**src/rtl/system_bus.sv**
```systemverilog
// ---------------------------------------------------------------------------
// system_bus
//
// Shared single-word bus between N_SRC masters and N_DST loaders. A
// round-robin arbiter picks one requesting source, the word is driven onto
// the bus with a one-hot load strobe to its target, and the transfer ends
// with a one-cycle acknowledge to the source. A target that is out of range,
// or that does not accept the word within TIMEOUT cycles, ends the transfer
// with an error pulse instead of a count.
//
// Ports
//   clk         single clock, rising-edge
//   rst_n       asynchronous active-low reset
//   src_req     per-source transfer request
//   src_data    per-source word, source i at [i*DATA_W +: DATA_W]
//   src_dst     per-source target index, source i at [i*DST_W +: DST_W]
//   src_ack     one-cycle acknowledge to the granted source
//   dst_load    one-hot load strobe to the target destination
//   dst_ready   per-destination accept
//   bus_data    registered bus word, holds last driven value
//   bus_busy    high while a transfer is in progress
//   bus_err     one-cycle error pulse, coincident with src_ack
//   xfer_count  count of successful transfers, wraps
// ---------------------------------------------------------------------------
module system_bus #(
    parameter int DATA_W  = 8,
    parameter int N_SRC   = 3,
    parameter int N_DST   = 3,
    parameter int TIMEOUT = 15,
    localparam int DST_W  = (N_DST > 1) ? $clog2(N_DST) : 1
) (
    input  logic                     clk,
    input  logic                     rst_n,
    input  logic [N_SRC-1:0]         src_req,
    input  logic [N_SRC*DATA_W-1:0]  src_data,
    input  logic [N_SRC*DST_W-1:0]   src_dst,
    output logic [N_SRC-1:0]         src_ack,
    output logic [N_DST-1:0]         dst_load,
    input  logic [N_DST-1:0]         dst_ready,
    output logic [DATA_W-1:0]        bus_data,
    output logic                     bus_busy,
    output logic                     bus_err,
    output logic [15:0]              xfer_count
);

    localparam int SRC_W = (N_SRC > 1) ? $clog2(N_SRC) : 1;

    localparam logic [SRC_W:0]     N_SRC_L    = (SRC_W+1)'(N_SRC);
    localparam logic [DST_W:0]     N_DST_L    = (DST_W+1)'(N_DST);
    localparam logic [SRC_W-1:0]   LAST_SRC   = SRC_W'(N_SRC - 1);
    localparam logic [7:0]         TIMEOUT_M1 = 8'(TIMEOUT - 1);
    localparam logic [N_SRC-1:0]   ONE_SRC    = N_SRC'(1);
    localparam logic [N_DST-1:0]   ONE_DST    = N_DST'(1);

    typedef enum logic [1:0] {
        IDLE,
        XFER,
        ACK
    } state_t;

    state_t              state, state_next;
    logic [SRC_W-1:0]    grant, grant_next;
    logic [SRC_W-1:0]    rr_ptr, rr_ptr_next;
    logic [DST_W-1:0]    target, target_next;
    logic [7:0]          wait_cnt, wait_cnt_next;
    logic                err_flag, err_flag_next;

    logic [N_SRC-1:0]    src_ack_next;
    logic [N_DST-1:0]    dst_load_next;
    logic [DATA_W-1:0]   bus_data_next;
    logic                bus_busy_next;
    logic                bus_err_next;
    logic [15:0]         xfer_count_next;

    logic [DATA_W-1:0]   src_word [N_SRC];
    logic [DST_W-1:0]    src_tgt  [N_SRC];

    logic                found;
    logic [SRC_W-1:0]    pick;
    logic [SRC_W:0]      cand_sum;

    // Split the flat source buses into per-source words and target indices.
    always_comb begin
        for (int i = 0; i < N_SRC; i++) begin
            src_word[i] = src_data[i*DATA_W +: DATA_W];
            src_tgt[i]  = src_dst[i*DST_W +: DST_W];
        end
    end

    // Round-robin search: first requester at or after rr_ptr, wrapping
    // modulo N_SRC. The sum is one bit wider so the wrap subtraction works
    // for non-power-of-two source counts.
    always_comb begin
        found    = 1'b0;
        pick     = '0;
        cand_sum = '0;
        for (int k = 0; k < N_SRC; k++) begin
            cand_sum = {1'b0, rr_ptr} + (SRC_W+1)'(k);
            if (cand_sum >= N_SRC_L) begin
                cand_sum = cand_sum - N_SRC_L;
            end
            if (!found && src_req[cand_sum[SRC_W-1:0]]) begin
                found = 1'b1;
                pick  = cand_sum[SRC_W-1:0];
            end
        end
    end

    // Next-state and next-output logic. Every output is computed here one
    // cycle ahead and registered below, so nothing combinational reaches a
    // port. dst_load defaults to zero and is only re-asserted while waiting.
    always_comb begin
        state_next      = state;
        grant_next      = grant;
        rr_ptr_next     = rr_ptr;
        target_next     = target;
        wait_cnt_next   = wait_cnt;
        err_flag_next   = err_flag;
        src_ack_next    = '0;
        dst_load_next   = '0;
        bus_data_next   = bus_data;
        bus_err_next    = 1'b0;
        xfer_count_next = xfer_count;

        case (state)
            IDLE: begin
                if (found) begin
                    grant_next  = pick;
                    target_next = src_tgt[pick];
                    if ({1'b0, src_tgt[pick]} < N_DST_L) begin
                        state_next    = XFER;
                        dst_load_next = ONE_DST << src_tgt[pick];
                        bus_data_next = src_word[pick];
                        wait_cnt_next = '0;
                    end else begin
                        // No such destination: skip straight to an error ack.
                        state_next    = ACK;
                        err_flag_next = 1'b1;
                    end
                end
            end

            XFER: begin
                if (dst_ready[target]) begin
                    state_next      = ACK;
                    xfer_count_next = xfer_count + 16'd1;
                end else if (wait_cnt == TIMEOUT_M1) begin
                    state_next    = ACK;
                    err_flag_next = 1'b1;
                end else begin
                    wait_cnt_next = wait_cnt + 8'd1;
                    dst_load_next = dst_load;
                end
            end

            ACK: begin
                src_ack_next  = ONE_SRC << grant;
                bus_err_next  = err_flag;
                rr_ptr_next   = (grant == LAST_SRC) ? '0 : grant + SRC_W'(1);
                err_flag_next = 1'b0;
                state_next    = IDLE;
            end

            default: begin
                state_next = IDLE;
            end
        endcase

        bus_busy_next = (state_next != IDLE);
    end

    // State and output registers. Reset aborts any transfer in flight
    // without acknowledging it and restarts arbitration at source 0.
    always_ff @(posedge clk or negedge rst_n) begin
        if (!rst_n) begin
            state      <= IDLE;
            grant      <= '0;
            rr_ptr     <= '0;
            target     <= '0;
            wait_cnt   <= '0;
            err_flag   <= 1'b0;
            src_ack    <= '0;
            dst_load   <= '0;
            bus_data   <= '0;
            bus_busy   <= 1'b0;
            bus_err    <= 1'b0;
            xfer_count <= '0;
        end else begin
            state      <= state_next;
            grant      <= grant_next;
            rr_ptr     <= rr_ptr_next;
            target     <= target_next;
            wait_cnt   <= wait_cnt_next;
            err_flag   <= err_flag_next;
            src_ack    <= src_ack_next;
            dst_load   <= dst_load_next;
            bus_data   <= bus_data_next;
            bus_busy   <= bus_busy_next;
            bus_err    <= bus_err_next;
            xfer_count <= xfer_count_next;
        end
    end

endmodule

```
**config.mk**
```make
export PLATFORM = asap7
export DESIGN_NAME = system_bus
export DESIGN_NICKNAME = d
export VERILOG_FILES = /design/src/rtl/system_bus.sv
export SDC_FILE = /design/constraint.sdc
export NUM_CORES = 1
export LEC_CHECK = 0
export CORE_UTILIZATION = 57
export CORNER = BC
export CTS_CLUSTER_DIAMETER = 5
export DETAILED_ROUTE_END_ITERATION = 8
export DONT_BUFFER_PORTS = 1
export PLACE_DENSITY = 0.82
export SETUP_SLACK_MARGIN = 40.0
export SLEW_MARGIN = 20
export SYNTH_ARGS = -nofsm -noshare
export SYNTH_HDL_FRONTEND = slang
export SYNTH_SLANG_ARGS = --single-unit
```
**constraint.sdc**
```tcl
# times in ps, capacitances in fF
create_clock -name clk -period 250 [get_ports clk]
set_clock_uncertainty 20 [all_clocks]
set_input_delay 25 -clock clk [delete_from_list [all_inputs] [get_ports clk]]
set_output_delay 25 -clock clk [all_outputs]
set_load 1 [all_outputs]
```
==> impl_metrics.json, run 1 <==
{
  "worst_setup_path_start_kind": "flip-flop",
  "fin_nets": 445,
  "required_ps": 269,
  "pwr-share-seq": 0.483,
  "area_growth_pct": 25.7,
  "holdWs_ps": 1.24,
  "vias": 3109,
  "power_frac_comb": 0.158,
  "tightest_slew_ps": 152,
  "drv_cap": 0,
  "slew_violations": 0,
  "first_pass_iters": 4,
  "cts-htree-levels": 2,
  "fillers": 333,
  "switching_power_mw": 0.128,
  "clkPwrFrac": 0.359,
  "endpoint_kind": "flip-flop",
  "grt_max_degree": 50,
  "synth_top_area_cell": "DFFASRHQNx1",
  "drive_above_1_share": 0.333,
  "num_rows": 30,
  "synth_top_area_share": 0.461,
  "grt_pass1_vias": 2968,
  "critPathMaxStageDelay_ps": 55,
  "crit_path_cell_trace": "AO21x2, AO221x1, AO32x1, OA21x2, AO21x2, OA211x2",
  "crit_type": "reg2reg",
  "cp_num_buf_inv": 0,
  "period_needed_ps": 234,
  "floorplan.initialDensity": 0.594,
  "p_int_mw": 0.275,
  "drt_iter0_drc": 76,
  "clock-sinks": 49,
  "synth_cell_type_count": 30,
  "reg2reg_setup_slack_ps": 16,
  "final_hold_viol_count": 0,
  "wirelength_um": 842,
  "core_sq_um": 67.8,
  "multi_input_area_sq_um": 19.0,
  "rsz0062_at_grt": "yes",
  "track_usage": 0.0980,
  "ant_nets": 0,
  "pre_cts_ws_ps": 15.3,
  "fin_ws_ps": 16.3,
  "io_buffers": 0,
  "synth_area_leaders": "DFFASRHQNx1 (46%), NAND2x1 (7.8%), INVx1 (5.0%)",
  "p_per_area_nw_per_um2": 7950,
  "path_max_fanout": 9,
  "grt_overflow": 0,
  "cellLeakagePower_nw": 29.0,
  "boundaryPins": 70,
  "sw_frac_of_total": 0.318,
  "drc": 0,
  "netlist_area_sq_um": 40.3,
  "synth_seq_cells": 49,
  "netlist_instances": 282,
  "via_per_inst": 6.64,
  "cp_data_arrival_time_ps": 253,
  "cts_root_buf": "BUFx2",
  "die_area_sq_um": 108,
  "cts_tree": "built",
  "clk_pin_slew_worst_paths_ps": 32,
  "hp-class": "in2reg",
  "die_y_um": 10.4,
  "status": "finished clean",
  "synth_seq_area_share": 0.461,
  "cp_slowest_cell": "DFFASRHQNx1",
  "ir_drop_v": 0.00262,
  "die_w_um": 10.4,
  "gp_congestion": 0.559,
  "diodes": 0,
  "crit_family": "compound AO/OA/AOI/OAI gates",
  "tns_ps": 0,
  "cts_buffers": 5,
  "min_period_over_period": 0.935,
  "yosys_warnings": 1,
  "syn_avg_cell_area_sq_um": 0.143,
  "register_area_sq_um": 18.6,
  "hpwl_um": 588,
  "wl_per_cell_um": 1.80,
  "grt_pass1_wl_mm": 1.37,
  "max_slew_margin": 0.526,
  "fmax_ghz": 4.28,
  "ctsLongestPathBuffers": 2,
  "crit_path_frequent_cell": "AO21x2",
  "clk_latency_ps": 42,
  "finalSetupViolations": 0
}
state kept, by name (all words and copies together) (netlist names), 2 cells and up:
signal	cells
xfer_count	16
bus_data	8
wait_cnt	8
dst_load	3
src_ack	3
grant	2
rr_ptr	2
state	2
target	2
cells by family after synthesis:
family | after synthesis | synth area share
buffers and inverters | 55 | 0.0687
and+or+nand+nor | 95 | 0.215
xor gates and xnor gates | 13 | 0.0517
DFF | 49 | 0.461
other | 1 | 0.00109
AOI/OAI and AO/OA | 69 | 0.203
final timing paths:
kind | cells past startpoint | end | from
min in group asynchronous | 2 | dst_load[0]$_DFFE_PN0P_ | rst_n
max | 6 | wait_cnt[3]$_DFFE_PN0P_ | rr_ptr[0]$_DFFE_PN0P_
min | 5 | bus_data[1]$_DFFE_PN0P_ | src_data[1]
max reg2reg | 6 | wait_cnt[3]$_DFFE_PN0P_ | rr_ptr[0]$_DFFE_PN0P_
max in group asynchronous | 2 | xfer_count[10]$_DFFE_PN0P_ | rst_n
min reg2reg | 1 | bus_data[4]$_DFFE_PN0P_ | bus_data[4]$_DFFE_PN0P_
Yosys cell counts:
cell type,number
AOI221x1,1
NAND2x1,36
INVx1,46
AND3x1,8
AO21x1,18
AND4x1,2
BUFx3,2
DFFASRHQNx1,49
BUFx6f,1
OR5x1,4
AO221x1,10
TIEHIx1,1
OAI22x1,1
AND2x2,13
AO21x2,2
OAI21x1,14
AO22x1,2
OA21x2,7
AOI21x1,5
XNOR2x2,11
BUFx2,6
XOR2x2,2
AO32x1,3
OR4x1,8
NOR2x1,9
OR2x2,3
AO211x2,3
NOR3x1,1
OA211x2,3
OR3x1,11
power by group through the flow:
stage          clock network [mW]  logic [mW]  registers, mW
4_1_cts                     0.147      0.0610          0.195
3_3_place_gp                    0      0.0348          0.201
2_1_floorplan                   0      0.0342          0.201
6_report                    0.145      0.0637          0.195
3_5_place_dp                    0      0.0350          0.201
5_1_grt                     0.153      0.0667          0.195
placed cells by master, fill, tap and decap left out, types with 9 or more instances in the layout:
master       synthesis  layout
DFFASRHQNx1         49      49
TIEHIx1              1      49
BUFx2                6      47
INVx1               46      46
NAND2x1             36      36
BUFx3                2      34
AO21x1              18      17
OAI21x1             14      14
AND2x2              13      13
XNOR2x2             11      11
OR3x1               11      10
AO221x1             10      10
NOR2x1               9       9
per-stage QoR:
stage          cells   util  area [sq um]  total power, mW
6_report         468  0.747          50.7            0.403
3_3_place_gp     397  0.661          44.8            0.236
3_5_place_dp     397  0.661          44.8            0.236
4_1_cts          467  0.744          50.5            0.402
5_1_grt          468  0.747          50.7            0.414
2_1_floorplan    330      -          42.5            0.235
layout make-up:
| class | count | area share |
|---|---|---|
| inverter | 46 | 0.0397 |
| multi-input combinational | 177 | 0.375 |
| clock inverter | 1 | 0.00144 |
| timing repair buffer | 79 | 0.129 |
| sequential | 49 | 0.367 |
| tap | 60 | 0.0345 |
| clock buffer | 7 | 0.0121 |
| tie | 49 | 0.0423 |
repair_timing:
item                                    CTS  global route
pin swaps                                12            10
resized for setup                         6             4
hold buffers                             41             0
endpoints found under the setup margin   34            38
setup buffers                            21             1
hold endpoints to repair                 63             0
per-layer routing:
metal  vias to the layer above  routed length (um)  track usage
M7                           -                   0            0
M6                           0                   0            0
M5                           0                  62       0.0430
M4                          63                  94       0.0288
M3                         247                 415        0.204
M2                        1651                 269        0.204
M1                        1148                   -            -
worst min-delay path, stage by stage:
cell and delay (ps):
BUFx2 11, NAND2x1 7, AO21x1 12, AO221x1 17
OAI21x1 5
No activity file was read; power rests on OpenSTA's default activity.
==> run 2: changes to the inputs <==
- SETUP_SLACK_MARGIN: 40.0 -> 5.0
==> run 2 against run 1 <==
Effect of this change:
- the run now ends with hold timing unresolved
- non-clock buffer count decreased by 20
- sequential cell count unchanged
- worst setup slack got worse by 7.1 ps
- routed wire length decreased by 6.4%
==> impl_metrics.json, run 2 (synthesized netlist as in run 1, its figures left out) <==
{
  "cp_data_arrival_time_ps": 250,
  "wl_per_cell_um": 1.76,
  "fin_nets": 425,
  "fin_ws_ps": 9.18,
  "dpl-instance-area_sq_um": 44.8,
  "area_growth_pct": 21.6,
  "path_max_fanout": 16,
  "hpwl_um": 580,
  "finish.instance_area_sq_um": 49.0,
  "grt_pass1_wl_mm": 1.25,
  "clk_latency_ps": 42,
  "ir_drop_v": 0.00343,
  "required_ps": 260,
  "diodes": 0,
  "drv_cap": 0,
  "tightest_slew_ps": 164,
  "regMostFlops": "xfer_count",
  "num_rows": 30,
  "min_period_over_period": 0.963,
  "status": "complete, but fails checks",
  "clock-sinks": 49,
  "cellLeakagePower_nw": 27.1,
  "timing.rr.start": "rr_ptr[1]$_DFFE_PN0P_",
  "period_needed_ps": 241,
  "violations": "hold timing",
  "crit_family": "buffers and inverters",
  "path_depth": 9,
  "crit_path_cell_trace": "INVx1, OR3x1, AOI21x1, BUFx6f, NAND2x1, BUFx2, AO221x1, OAI21x1, BUFx2",
  "grt_pass1_vias": 2762,
  "track_usage": 0.0878,
  "wirelength_um": 788,
  "worstSetupStartpoint": "rr_ptr[1]$_DFFE_PN0P_",
  "cts_buffers": 5,
  "grt_max_degree": 50,
  "io_buffers": 0,
  "cts_root_buf": "BUFx2",
  "drive_above_1_share": 0.286,
  "endpoint_kind": "flip-flop",
  "fmax_ghz": 4.15,
  "crit_path_frequent_cell": "BUFx2",
  "largest_register_ffs": 16,
  "die_w_um": 10.4,
  "holdWs_ps": -5.38,
  "die_area_sq_um": 108,
  "grt_overflow": 0,
  "cts_tree": "built",
  "floorplan.initialDensity": 0.594,
  "rsz0062_at_grt": "yes",
  "cp_num_buf_inv": 4,
  "slew_violations": 0,
  "max_slew_margin": 0.488,
  "ant_nets": 0,
  "core_sq_um": 67.8,
  "final_cell_mix": "DFFASRHQNx1 (49), TIEHIx1 (49), INVx1 (46)",
  "cp_slowest_cell": "DFFASRHQNx1",
  "crit_type": "reg2reg",
  "cts-htree-levels": 2,
  "worst_setup_path_start_kind": "flip-flop",
  "ctsLongestPathBuffers": 2,
  "boundaryPins": 70,
  "via_per_inst": 6.63,
  "tns_ps": 0,
  "hp-class": "in2async",
  "reg_top3": "xfer_count (16), bus_data (8), wait_cnt (8)",
  "drc": 0,
  "finalSetupViolations": 0,
  "gp_congestion": 0.552,
  "vias": 2969,
  "p_per_area_nw_per_um2": 8780,
  "first_pass_iters": 4,
  "r2r_cells": 9,
  "clk_pin_slew_worst_paths_ps": 33,
  "die_y_um": 10.4,
  "drt_iter0_drc": 85,
  "final_hold_viol_count": 7,
  "pre_cts_ws_ps": 18.5,
  "critPathMaxStageDelay_ps": 48
}
==> run 2: cell count changes in the layout (fill, tap and decap cells not counted), moves of 2 or more <==
cell    delta
BUFx12     +2
OR4x1      +2
BUFx3     -15
BUFx2      -3
OR4x2      -2
==> run 2: cell type report <==
cell class                 instances  area (sq um)
multi-input combinational        177          18.9
fill                             343          18.8
sequential                        49          18.6
timing repair buffer              59          4.72
tie                               49          2.14
inverter                          46          2.01
tap                               60          1.75
clock buffer                       8         0.904
==> run 2: power by group <==
| part | switching, mW | leakage [nW] | internal, mW |
|---|---|---|---|
| Clock | 0.0925 | 0.718 | 0.0867 |
| Combinational | 0.0334 | 20.9 | 0.0231 |
| Sequential | 0 | 5.47 | 0.195 |
==> run 2: final timing paths <==
check | end | slack, ps
setup / recovery | bus_data[3]$_DFFE_PN0P_ | 9
max in group asynchronous | wait_cnt[6]$_DFFE_PN0P_ | 173
hold / removal | grant[0]$_DFFE_PN0P_ | -5
hold reg to reg | bus_data[2]$_DFFE_PN0P_ | 18
setup reg to reg | bus_data[3]$_DFFE_PN0P_ | 9
min in group clk | bus_data[2]$_DFFE_PN0P_ | 0.3
==> run 2: metal layers <==
metal / vias up / track usage / wire length (um)
M1: 1108 / - / -
M2: 1585 / 0.178 / 248
M3: 240 / 0.182 / 395
M4: 36 / 0.0421 / 109
M5: 0 / 0.0273 / 34
M6: 0 / 0 / 0
M7: - / 0 / 0
==> run 2: per-stage QoR <==
step,cells,utilization,total power [mW]
global placement,397,0.661,0.235
detailed placement,397,0.661,0.236
CTS,443,0.715,0.429
global route,448,0.723,0.443
finish,448,0.723,0.430
floorplan,330,-,0.235
==> run 2: what timing repair did <==
| action | in CTS | in global routing |
|---|---|---|
| hold endpoints to repair | 62 | 0 |
| hold buffers | 38 | 0 |
| gates resized for setup | 0 | 3 |
| setup endpoints to repair | 0 | 4 |
| setup buffers | 0 | 5 |
